===== config.mk =====
export PLATFORM = ihp-sg13g2
export DESIGN_NAME = idct4_stream_sched
export DESIGN_NICKNAME = d
export VERILOG_FILES = /design/src/rtl/idct4_stream_sched.sv
export SDC_FILE = /design/constraint.sdc
export NUM_CORES = 1
export LEC_CHECK = 0
export ABC_CLOCK_PERIOD_IN_PS = 3660
export BUFFER_PORTS_ARGS = -buffer_cell sg13g2_buf_4
export CORE_MARGIN = 24
export CORE_UTILIZATION = 35
export DETAILED_ROUTE_END_ITERATION = 8
export PLACE_DENSITY = 0.59
export SLEW_MARGIN = 40
export SYNTH_ARGS = -nofsm -noshare
export SYNTH_HDL_FRONTEND = slang
export SYNTH_SLANG_ARGS = --single-unit

===== constraint.sdc =====
create_clock -name clk -period 3.66 [get_ports clk]
set_input_delay 0.732 -clock clk [delete_from_list [all_inputs] [get_ports clk]]
set_output_delay 0.732 -clock clk [all_outputs]
set_load 0.03 [all_outputs]

===== src/rtl/idct4_stream_sched.sv =====
// Flow-control sequencer for the 4-tap IDCT column datapath: skews each accepted
// vector across the lanes and buffers results in a credit-protected tagged FIFO.
module idct4_stream_sched #(
    parameter int W          = 25,
    parameter int FIFO_DEPTH = 8,
    parameter int BLOCK_ROWS = 4
) (
    input  logic         clk,
    input  logic         reset_n,
    input  logic         flush,
    input  logic         in_valid,
    output logic         in_ready,
    input  logic [W-1:0] in_x1,
    input  logic [W-1:0] in_x2,
    input  logic [W-1:0] in_x3,
    input  logic [W-1:0] in_x4,
    output logic [W-1:0] dp_in_1,
    output logic [W-1:0] dp_in_2,
    output logic [W-1:0] dp_in_3,
    output logic [W-1:0] dp_in_4,
    input  logic [W-1:0] dp_out,
    output logic         out_valid,
    input  logic         out_ready,
    output logic [W-1:0] out_data,
    output logic         out_last,
    output logic         busy,
    output logic         err_ovf
);

    localparam int AW = $clog2(FIFO_DEPTH);
    localparam int CW = AW + 1;
    localparam int UW = CW + 1;
    localparam int RW = (BLOCK_ROWS > 1) ? $clog2(BLOCK_ROWS) : 1;

    logic [4:0]    r_vp;
    logic [W-1:0]  r_sk2, r_sk3a, r_sk3b, r_sk4a, r_sk4b, r_sk4c;
    logic [W-1:0]  r_dp1, r_dp2, r_dp3, r_dp4;
    logic [W:0]    r_mem [FIFO_DEPTH];
    logic [AW-1:0] r_wr_ptr, r_rd_ptr;
    logic [CW-1:0] r_count;
    logic [RW-1:0] r_row;
    logic          r_err;

    logic [2:0]    w_inflight;
    logic [UW-1:0] w_used;
    logic          w_acc, w_wr, w_pop, w_full, w_do_wr, w_have, w_row_last;
    logic [W:0]    w_head;

    // Credit counts every vector already committed to the pipe, so the FIFO can never overflow.
    assign w_inflight = 3'(r_vp[0]) + 3'(r_vp[1]) + 3'(r_vp[2]) + 3'(r_vp[3]) + 3'(r_vp[4]);
    assign w_used     = UW'(r_count) + UW'(w_inflight);
    assign in_ready   = !flush && reset_n && (w_used < UW'(FIFO_DEPTH));

    assign w_acc      = in_valid && in_ready;
    assign w_wr       = r_vp[4];
    assign w_have     = (r_count != '0);
    assign w_pop      = w_have && out_ready;
    assign w_full     = (r_count == CW'(FIFO_DEPTH));
    assign w_do_wr    = w_wr && (!w_full || w_pop);
    assign w_row_last = (r_row == RW'(BLOCK_ROWS - 1));
    assign w_head     = r_mem[r_rd_ptr];

    always_ff @(posedge clk or negedge reset_n) begin
        if (!reset_n) begin
            r_vp   <= '0;
            r_sk2  <= '0;
            r_sk3a <= '0;
            r_sk3b <= '0;
            r_sk4a <= '0;
            r_sk4b <= '0;
            r_sk4c <= '0;
            r_dp1  <= '0;
            r_dp2  <= '0;
            r_dp3  <= '0;
            r_dp4  <= '0;
        end else if (flush) begin
            r_vp   <= '0;
            r_sk2  <= '0;
            r_sk3a <= '0;
            r_sk3b <= '0;
            r_sk4a <= '0;
            r_sk4b <= '0;
            r_sk4c <= '0;
            r_dp1  <= '0;
            r_dp2  <= '0;
            r_dp3  <= '0;
            r_dp4  <= '0;
        end else begin
            r_vp   <= {r_vp[3:0], w_acc};
            r_sk2  <= in_x2;
            r_sk3a <= in_x3;
            r_sk3b <= r_sk3a;
            r_sk4a <= in_x4;
            r_sk4b <= r_sk4a;
            r_sk4c <= r_sk4b;
            // Each lane is gated by the valid bit of the vector owning its slot.
            r_dp1  <= w_acc   ? in_x1  : '0;
            r_dp2  <= r_vp[0] ? r_sk2  : '0;
            r_dp3  <= r_vp[1] ? r_sk3b : '0;
            r_dp4  <= r_vp[2] ? r_sk4c : '0;
        end
    end

    always_ff @(posedge clk) begin
        if (w_do_wr && !flush) begin
            r_mem[r_wr_ptr] <= {w_row_last, dp_out};
        end
    end

    always_ff @(posedge clk or negedge reset_n) begin
        if (!reset_n) begin
            r_wr_ptr <= '0;
            r_rd_ptr <= '0;
            r_count  <= '0;
            r_row    <= '0;
            r_err    <= 1'b0;
        end else if (flush) begin
            r_wr_ptr <= '0;
            r_rd_ptr <= '0;
            r_count  <= '0;
            r_row    <= '0;
        end else begin
            if (w_do_wr) begin
                r_wr_ptr <= r_wr_ptr + 1'b1;
                r_row    <= w_row_last ? '0 : r_row + 1'b1;
            end
            if (w_wr && !w_do_wr) begin
                r_err <= 1'b1;
            end
            if (w_pop) begin
                r_rd_ptr <= r_rd_ptr + 1'b1;
            end
            case ({w_do_wr, w_pop})
                2'b10:   r_count <= r_count + 1'b1;
                2'b01:   r_count <= r_count - 1'b1;
                default: r_count <= r_count;
            endcase
        end
    end

    assign dp_in_1   = r_dp1;
    assign dp_in_2   = r_dp2;
    assign dp_in_3   = r_dp3;
    assign dp_in_4   = r_dp4;
    assign out_valid = w_have;
    assign out_data  = w_have ? w_head[W-1:0] : '0;
    assign out_last  = w_have ? w_head[W] : 1'b0;
    assign busy      = (|r_vp) || w_have;
    assign err_ovf   = r_err;

endmodule


## Word-level counts from Yosys, hierarchy flattened

Memories as Yosys holds them, arrays and structs flattened.
Index checks and enable logic that the tools add are counted.

| word-level totals | value |
|---|---|
| register bits after elaboration | 268 |
| memory bits (writable) | 208 |
| output and inout port bits | 130 |
| memories kept | 1 |

| operators by class | value |
|---|---|
| add/sub/neg operators | 10 |
| $lt $le $gt $ge | 1 |
| equal/unequal tests | 4 |
| muxes and demuxes | 28 |
| bitwise operators | 1 |
| reduce and logical (&&, ||, !) cells | 18 |

Memories:

| name | depth | width | read ports | clocked after memory_dff | wr ports | line | RTL |
|---|---|---|---|---|---|---|---|
| r_mem | 8 | 26 | 1 | 0 | 1 | 38 | `logic [W:0] r_mem [FIFO_DEPTH];` |

Operators by type and width:

| cell | number |
|---|---|
| 2-to-1 mux 25 bit | 15 |
| 2-to-1 mux 3 bit | 4 |
| case mux 4 bit (2 select lines) | 1 |
| logical AND 1 bit | 7 |
| adder 3 x 1 -> 3 bit | 2 |
| adder 3 x 1 -> 3 bit (second input constant) | 2 |
| 2-to-1 mux 2 bit | 3 |
| adder 4 x 3 -> 5 bit | 1 |
| < comparator 5 x 4 -> 1 bit (second input constant) | 1 |
| 2-to-1 mux 5 bit | 1 |
| OR reduction 5 bit | 1 |
| adder 4 x 1 -> 4 bit (second input constant) | 1 |
| == test 2 bit (second input constant) | 2 |
| == test 4 bit (second input constant) | 1 |
| 2-to-1 mux 4 bit | 1 |
| nonzero test 2 bit | 2 |
| nonzero test 4 bit | 1 |
| subtractor 4 x 1 -> 4 bit (second input constant) | 1 |
| adder 2 x 1 -> 3 bit | 1 |
| zero test 1 bit | 3 |
| 2-to-1 mux 1 bit | 3 |
| nonzero test 3 bit | 1 |
| adder 1 x 1 -> 2 bit | 1 |
| adder 2 x 1 -> 2 bit (second input constant) | 1 |
| other kinds (4) | 5 |

## Logic depth before layout (Yosys ltp)

Gate-level depths: netlist of run 1.

| logic depth | value |
|---|---|
| depth after elaboration | 10 |
| gate-level depth with buffers | 9 |
| gate-level depth less buffers | 6 |

## Worst setup path before layout of run 1

No wires, ideal clock.

| timing | value |
|---|---|
| path kind | input-to-output |
| start point | input flush |
| end point | output in_ready |
| data arrival time | 1.369 ns |
| path slack | 1.559 ns |
| stages on the path | 6 |
| cell sequence | buf_4 nor2_1 nand3_1 buf_2 buf_4 nor2_1 |

| on the way | value |
|---|---|
| word-level cells in the longest chain between the ends | 3 |

RTL lines:

| item | line | RTL |
|---|---|---|
| start: declaration | 10 | `input logic flush,` |
| zero test 1 bit | 52 | `assign in_ready = !flush && reset_n && (w_used < UW'(FIFO_DEPTH));` |
| logical AND 1 bit (2 in series) | 52 |  |
| end: declaration | 12 | `output logic in_ready,` |

No other way between the ends.

## Final worst setup path of run 1

| timing | value |
|---|---|
| start point | register r_rd_ptr[0] |
| end point | output out_data[24] |

| on the way | value |
|---|---|
| word-level cells in the longest chain between the ends | 2 |

RTL lines:

| item | line | RTL |
|---|---|---|
| start: declaration | 39 | `logic [AW-1:0] r_wr_ptr, r_rd_ptr;` |
| start signal: assignment | 131 | `r_rd_ptr <= r_rd_ptr + 1'b1;` |
| memory (8 x 26 bit) | n/a |  |
| 2-to-1 mux 25 bit | 146 | `assign out_data = w_have ? w_head[W-1:0] : '0;` |
| end: declaration | 24 | `output logic [W-1:0] out_data,` |

No other way between the ends.

==> results of run 1 <==
[critical path, stage by stage, from the launching register on]
cell      delay [ns]
dfrbpq_1        0.31
buf_2           0.25
buf_2           0.22
buf_1           0.27
mux4_1          0.23
nand2b_1        0.07
a21oi_1         0.10
buf_4           0.14
[final cells by class]
class | count | area, sq um
Sequential cell | 476 | 23300
Clock inverter | 1 | 10.9
Tie cell | 208 | 1510
Fill cell | 5581 | 55800
Inverter | 6 | 32.7
Clock buffer | 81 | 3670
Timing Repair Buffer | 408 | 4860
Multi-Input combinational cell | 723 | 10000
[sequential cells by signal (all words and copies together) (netlist names)]
register,cells
r_mem,208
r_row,2
dp_in_4,25
r_vp,5
r_wr_ptr,3
r_sk4b,25
r_sk4a,25
r_sk2,25
err_ovf,1
dp_in_2,25
r_rd_ptr,3
r_sk4c,25
r_sk3a,25
dp_in_3,25
dp_in_1,25
r_count,4
r_sk3b,25
[layout by cell type, fill, tap and decap left out, types with 4 or more instances in the layout]
master / count
a21oi_1: 33
and2_1: 79
buf_1: 144
buf_16: 81
buf_2: 4
buf_4: 260
dfrbpq_1: 476
inv_1: 6
mux2_1: 205
mux4_1: 52
nand2_1: 63
nand2b_1: 28
nand3_1: 8
nand4_1: 5
nor2_1: 19
nor2b_1: 157
nor3_1: 21
nor3_2: 8
o21ai_1: 8
tiehi: 208
xor2_1: 7
[worst min-delay path by stage]
stage                          start     endpoint  depth (start not counted)
after floorplan             r_sk2[0]   dp_in_2[0]                          1
after CTS                  r_sk4b[2]    r_sk4c[2]                          1
after global placement    r_sk3b[19]  dp_in_3[19]                          1
final                      r_sk2[10]  dp_in_2[10]                          1
after global routing       r_sk4b[2]    r_sk4c[2]                          1
after detailed placement   r_sk2[10]  dp_in_2[10]                          1
[Yosys cell counts, drive strengths merged]
cell / number / share of area
dfrbpq: 476 / 0.67
mux2: 205 / 0.11
nor2b: 157 / 0.041
buf: 119 / 0.048
and2: 79 / 0.020
nand2: 64 / 0.013
mux4: 52 / 0.057
a21oi: 33 / 0.0085
nand2b: 29 / 0.0077
nor3: 29 / 0.0092
nor2: 21 / 0.0046
nand3: 8 / 0.0021
o21ai: 8 / 0.0021
xor2: 7 / 0.0029
inv: 6 / 0.00093
nand4: 5 / 0.0016
nor4: 5 / 0.0022
and4: 4 / 0.0018
a21o: 3 / 0.0011
a221oi: 3 / 0.0012
nand3b: 3 / 0.0011
or2: 3 / 0.00078
xnor2: 3 / 0.0012
a22oi: 2 / 0.00062
tiehi: 1 / 0.00021
[metal layers]
metal	track usage	part of all wire	vias up
Metal1	-	-	5876
Metal2	0.156	0.56	4861
Metal3	0.0994	0.43	90
Metal4	0.000829	0.0087	0
Metal5	0	0	-
[power breakdown]
part           total [mW]  internal [mW]  switching (mW)
Sequential           7.20           7.18          0.0232
Clock                4.76           3.21            1.54
Combinational       0.339          0.169           0.169
[metrics by stage]
step	total power, mW	cell area [sq um]
2_1_floorplan	7.42	36500
3_3_place_gp	7.59	39700
3_5_place_dp	7.59	39700
4_1_cts	12.4	43400
5_1_grt	12.6	43400
6_report	12.3	43400
[cell families (layout without fill, tap and decap cells)]
logic type,Yosys count,after routing
XOR/XNOR,10,10
buffers and inverters,125,496
AND/OR/NAND/NOR,407,407
multiplexers,257,257
AO/OA/AOI/OAI,49,49
flip-flops,476,476
other,1,208
==> summary.md, run 1 <==
| Metric | Value |
|---|---|
| NumNets Final | `2,030` |
| GRT Overall Usage | `0.0626` |
| Metal3 wire len | `27,400 microns` |
| Avg Cell Area, Syn | `26.5 sq um` |
| CTS clk-pin slew, worst paths | `0.03 ns` |
| Pre-CTS setup slack | `1.15 ns` |
| TritonRoute pass-1 iters | `4` |
| Final clock skew | `0.00855 ns` |
| Core Area | `99,200 sq um` |
| Finished Core Util | `0.437` |
| Drt via density | `5.69` |
| Worst Setup SP | `r_rd_ptr[0]` |
| Gate Count Post-Synth | `1,325` |
| Share of cells above drive strength 1 | `0.191` |
| Synthesis-stage register bit count | `476` |
| Vias in the first global route | `11,900` |
| Die Height | `364 microns` |
| Setup crit end | `out_data[24]` |
| Crit path time final | `2.64 ns` |
| Syn-to-layout area delta | `23.9%` |
| Worst-skew pair later-pin latency | `0.33 ns` |
| # Max-Cap Violations | `0` |
| Reg2reg setup slack | `1.69 ns` |
| Cell variety after synth | `35` |
| Compound-Gate Fraction of Synth Area | `0.0136` |
| CTS tree | `built` |
| Die width | `364 microns` |
| # rows | `83` |
| Routed WL | `63,000 microns` |
| Worst VDD drop | `6430 uV` |
| WL Metal4 | `546 microns` |
| CTS buffer count | `77` |
| Postcts setup bufs | `0` |
| Ys Warns | `1` |
| Multiplexer share of the synthesized area | `0.163` |
| Cell area after synthesis | `35,000 sq um` |
| Tapcells | `0` |
| Antenna Cells | `0` |
| RSZ-0062 raised after global routing | `false` |
| Routability Congestion | `0.559` |
| Largest net degree at the start of global routing | `17` |
| Die ar. | `133,000 sq um` |
| Via count | `10,800` |
| Finished Layout Cells | `1,903` |
| Min-Delay Path Class | `reg -> reg` |
| Antenna Violating Nets Remaining | `0` |
| Max Fanout on Critical Path | `8` |
| Failing checks | `max-fanout violations` |
| Clk sinks | `476` |
| CTS max path bufs | `3` |
| PnR worst setup slack | `1.02 ns` |
| Post-synthesis simple-gate area fraction | `0.105` |
| Hpwl dp | `48,300 microns` |
| Worst EP arrival | `1.91 ns` |
| Final hold slack | `0.248 ns` |
| DRC | `0` |
| # resized after CTS | `0` |
| Largest family of logic cells by synthesized area | `multiplexers` |
| Max-fanout violation count | `1` |
| Slew headroom | `0.686` |
| Routed Metal2 length | `35,100 microns` |
| Initial antenna violation count | `0` |
| Final count of negative-setup-slack endpoints | `0` |
| Max Clk Rate | `378 MHz` |
| H-tree Lvls | `4` |
| Setup crit start kind | `flip-flop` |
| R2r endpoint | `r_mem[6][13]` |
| Crit end category | `primary output` |
| Power per Cell Area | `283 nW/um^2` |
| Number of DRC markers in iteration 0 | `497` |
| I/O Pins | `260` |
| PortBufs | `259` |
| Initial Utilization | `0.353` |
| Reg2Reg Depth | `6` |
| Worst flop-to-flop path startpoint | `r_vp[4]` |
| Root Driver | `buf_16` |
| Hold buffers post-CTS | `0` |
| Setup_tns | `0 ns` |
| Final Hold Vio Count | `0` |
| Placed insts | `1,821` |
| CP required | `2.93 ns` |
| Max-slew violation count | `0` |
| First-pass GRT wire length | `93,700 microns` |
| Status | `finished, violations left` |
| Gr ovfl total | `0` |
| Worst-Margin Slew | `0.787 ns` |
| Xor and xnor area share after synthesis | `0.00414` |
| Crit Path Category | `reg -> out` |
| Routed wire per std cell | `33.1 microns` |
| Pleak | `3820 nW` |
| Tcrit/Tclk final | `0.723` |
| Share of the yosys chip area belonging to registers | `0.665` |
(Power assumes the default switching activity.)
==> run 2: changes to the inputs <==
Settings changed: ABC_CLOCK_PERIOD_IN_PS 3660 to 2600.
Clock period 3.66 ns to 2.6 ns, I/O delays scaled along.
==> summary.md, run 2 (synthesis gave the netlist of run 1 again) <==
| Metric | Value |
|---|---|
| Status | `finished, violations left` |
| Failing checks | `max-fanout violations` |
| Worst VDD drop | `9170 uV` |
| Max-slew violation count | `0` |
| Slowest cell delay on critical path | `0.34 ns` |
| Tcrit/Tclk final | `0.869` |
| CTS buffer count | `77` |
| Power per Cell Area | `397 nW/um^2` |
| Core Area | `99,200 sq um` |
| # fillers | `5,610` |
| Number of DRC markers in iteration 0 | `315` |
| Final Hold Vio Count | `0` |
| Postcts setup bufs | `0` |
| Gr ovfl total | `0` |
| Pleak | `3810 nW` |
| Final count of negative-setup-slack endpoints | `0` |
| Routed WL | `62,600 microns` |
| Worst-skew pair later-pin latency | `0.33 ns` |
| # rows | `83` |
| Crit end category | `primary output` |
| Max Fanout on Critical Path | `8` |
| Slowest CP cell | `dfrbpq_1` |
| Commonest non-fill, non-tap cell in the layout | `dfrbpq_1` |
| Area taken by multi-input logic gates | `10,000 sq um` |
| Most frequent cells in the layout | `476 x dfrbpq_1, 261 x buf_4, 208 x tiehi` |
| Worst EP arrival | `1.74 ns` |
| Setup crit start kind | `flip-flop` |
| Syn-to-layout area delta | `24.3%` |
| Tapcells | `0` |
| Vias in the first global route | `12,100` |
| Final clock skew | `0.0152 ns` |
| Crit Path Category | `reg -> out` |
| Register area | `23,300 sq um` |
| Critical path cell sequence | `buf_2 > buf_2 > mux4_1 > nand2_1 > a21oi_1 > buf_4` |
| Die Height | `364 microns` |
| CTS tree | `built` |
| First-pass GRT wire length | `94,000 microns` |
| Initial antenna violation count | `0` |
| CP dominant cell by count | `buf_2` |
| Finished Core Util | `0.439` |
| Antenna Violating Nets Remaining | `0` |
| Max FFs per register | `208` |
| Initial Utilization | `0.353` |
| Placed inst area | `39,900 sq um` |
| Hold buffers post-CTS | `0` |
| # Max-Cap Violations | `0` |
| Min-Delay Path Class | `reg -> reg` |
| GRT Overall Usage | `0.0626` |
| Biggest register | `r_mem` |
| Antenna Cells | `0` |
| # resized after CTS | `0` |
| DRC | `0` |
| Max Clk Rate | `443 MHz` |
| Die ar. | `133,000 sq um` |
| Final hold slack | `0.247 ns` |
| NumNets Final | `2,046` |
| RSZ-0062 raised after global routing | `false` |
| Crit path time final | `2.26 ns` |
| H-tree Lvls | `4` |
| TritonRoute pass-1 iters | `4` |
| CP required | `2.08 ns` |
| Largest net degree at the start of global routing | `17` |
| CTS max path bufs | `3` |
| PortBufs | `259` |
| Root Driver | `buf_16` |
| Final Cell Area | `43,500 sq um` |
| Slew headroom | `0.657` |
| I/O Pins | `260` |
| Share of cells above drive strength 1 | `0.193` |
| Max-fanout violation count | `1` |
| Hpwl dp | `48,300 microns` |
| Worst-Margin Slew | `0.860 ns` |
| Clk sinks | `476` |
| Routed wire per std cell | `32.6 microns` |
| Setup_tns | `0 ns` |
| CTS clk-pin slew, worst paths | `0.02 ns` |
| Routability Congestion | `0.558` |
| Drt via density | `5.64` |
| Die width | `364 microns` |
| Via count | `10,800` |
==> run 2: worst paths after layout <==
path,startpoint,slack [ns],endpoint,cells after the start
setup reg to reg,r_count[3],0.61,r_mem[6][13],6
hold / removal,r_sk4c[11],0.25,dp_in_4[11],1
max in group asynchronous,reset_n,1.28,r_sk4c[21],5
min in group asynchronous,reset_n,0.56,r_sk3a[2],2
hold reg to reg,r_sk4c[11],0.25,dp_in_4[11],1
setup / recovery,r_rd_ptr[0],0.34,out_data[21],6
==> run 2: layout make-up <==
cell class	count	share of cell area
Clock buffer	81	0.0844
Clock inverter	1	0.000250
Inverter	6	0.000750
Multi-Input combinational cell	723	0.230
Sequential cell	476	0.535
Tie cell	208	0.0347
Timing Repair Buffer	424	0.115
==> run 2: worst max-delay path, delay by kind of cell, from the launching register on <==
kind,cells,cell delay [ns]
AOI/OAI and AO/OA,1,0.16
buffers and inverters,3,0.65
muxes,1,0.21
and+or+nand+nor,1,0.06
DFF,1,0.34
==> run 2: stage by stage <==
step	power (mW)	cells	setup slack, ns
floorplan	10.4	1532	0.923
global placement	10.7	1837	0.409
detailed placement	10.7	1837	0.363
CTS	17.4	1919	0.275
global route	17.7	1919	0.185
finish	17.3	1919	0.342
==> run 2: routing by layer <==
layer   part of all wire  wire (microns)  GRT usage
Metal2              0.56           34800      0.156
Metal5                 0               0          0
Metal3              0.44           27300     0.0994
Metal4            0.0075             469   0.000159
==> run 2: power breakdown <==
part	internal, mW	switching, mW	total [mW]
Sequential	10.1	0.0333	10.1
Combinational	0.239	0.236	0.475
Clock	4.52	2.17	6.69
==> run 3: changes to the inputs <==
Settings changed: CORE_UTILIZATION 35 to 47, PLACE_DENSITY 0.59 to 0.74.
==> summary.md, run 3 (synthesis gave the netlist of run 1 again) <==
| Metric | Value |
|---|---|
| GRT Overall Usage | `0.0750` |
| Routed Metal2 length | `32,800 microns` |
| Die ar. | `103,000 sq um` |
| Crit Path Category | `reg -> out` |
| Initial antenna violation count | `0` |
| Core Area | `73,200 sq um` |
| Slew headroom | `0.765` |
| Finished Layout Cells | `1,916` |
| H-tree Lvls | `4` |
| TritonRoute pass-1 iters | `4` |
| Largest net degree at the start of global routing | `17` |
| RSZ-0062 raised after global routing | `false` |
| Number of DRC markers in iteration 0 | `441` |
| Clk sinks | `476` |
| Routed WL | `58,800 microns` |
| NumNets Final | `2,043` |
| Worst-Margin Slew | `0.590 ns` |
| I/O Pins | `260` |
| Crit end category | `primary output` |
| Die Height | `321 microns` |
| Share of cells above drive strength 1 | `0.192` |
| PortBufs | `259` |
| Antenna Violating Nets Remaining | `0` |
| Worst VDD drop | `8700 uV` |
| Initial Utilization | `0.479` |
| # Max-Cap Violations | `0` |
| Setup crit start kind | `flip-flop` |
| Most frequent cells in the layout | `476 x dfrbpq_1, 259 x buf_4, 208 x tiehi` |
| Pre-CTS setup slack | `0.547 ns` |
| Crit path time final | `2.33 ns` |
| Die width | `321 microns` |
| Max-slew violation count | `0` |
| Final Cell Area | `43,500 sq um` |
| Routability Congestion | `0.567` |
| Max Fanout on Critical Path | `7` |
| Commonest non-fill, non-tap cell in the layout | `dfrbpq_1` |
| Syn-to-layout area delta | `24.1%` |
| Biggest register | `r_mem` |
| CTS tree | `built` |
| Power per Cell Area | `396 nW/um^2` |
| # rows | `71` |
| Failing checks | `max-fanout violations` |
| Antenna Cells | `0` |
| Placed inst area | `39,800 sq um` |
| Placed insts | `1,834` |
| CTS clk-pin slew, worst paths | `0.02 ns` |
| Pleak | `2220 nW` |
| Status | `finished, violations left` |
| CP required | `2.08 ns` |
| Final count of negative-setup-slack endpoints | `0` |
| WL Metal4 | `588 microns` |
| Final Hold Vio Count | `0` |
| Hpwl dp | `45,200 microns` |
| Via count | `10,800` |
| CTS buffer count | `77` |
| Final clock skew | `0.00571 ns` |
| PnR worst setup slack | `0.274 ns` |
| CTS max path bufs | `3` |
| Root Driver | `buf_8` |
| Routed wire per std cell | `30.7 microns` |
| Max Clk Rate | `430 MHz` |
| DRC | `0` |
| Worst-skew pair later-pin latency | `0.40 ns` |
| Metal3 wire len | `25,500 microns` |
| Worst EP arrival | `1.81 ns` |
| Gr ovfl total | `0` |
| Tcrit/Tclk final | `0.895` |
| Setup_tns | `0 ns` |
| Tapcells | `0` |
| Min-Delay Path Class | `reg -> reg` |
| Vias in the first global route | `11,900` |
| Drt via density | `5.61` |
| First-pass GRT wire length | `89,600 microns` |
| Max-fanout violation count | `1` |
| Max FFs per register | `208` |
## run 3: worst max-delay path, stage by stage, from the launching register on
cell      delay (ns)
dfrbpq_1        0.27
buf_2           0.21
buf_1           0.28
mux4_1          0.24
nand2_1         0.06
a21oi_1         0.17
buf_4           0.18
## run 3: cell type report
cell class | count | area, sq um
multi-input combinational | 723 | 10000
timing repair buffer | 421 | 4950
clock buffer | 81 | 3650
inverter | 6 | 32.7
sequential | 476 | 23300
tie | 208 | 1510
fill | 3383 | 29700
clock inverter | 1 | 10.9
## run 3: worst paths after layout
path                        startpoint  slack, ns           to  cells past startpoint
min reg2reg                 r_sk4b[16]       0.25   r_sk4c[16]                      1
max                        r_rd_ptr[0]       0.27  out_data[1]                      6
max in group asynchronous      reset_n       1.33   r_sk4b[15]                      5
min in group asynchronous      reset_n       0.47    r_sk3a[0]                      2
max reg2reg                    r_vp[4]       0.78  dp_in_1[12]                      9
min                         r_sk4b[16]       0.25   r_sk4c[16]                      1
## run 3: report_power, final
part	switching (mW)	internal, mW
Sequential	0.0337	10.1
Clock	2.13	4.50
Combinational	0.235	0.239
Total	2.40	14.8
## run 3: per-layer routing
layer	GRT usage	part of all wire
Metal2	0.189	0.56
Metal5	0	0
Metal3	0.117	0.43
Metal4	0.000371	0.010
## run 3: stage by stage
step | total power, mW | hold WS [ns] | utilization
after floorplan | 10.4 | 0.244 | -
after global placement | 10.7 | 0.246 | 0.544
after detailed placement | 10.7 | 0.247 | 0.544
after CTS | 17.3 | 0.213 | 0.594
after global routing | 17.6 | 0.189 | 0.594
final | 17.2 | 0.250 | 0.594
## run 3: repair_timing
item | in CTS | in global routing
gates resized for setup | 0 | 1
setup endpoints to repair | 0 | 2
hold buffers | 0 | 0
setup buffers | 0 | 0
hold endpoints to repair | 0 | 0
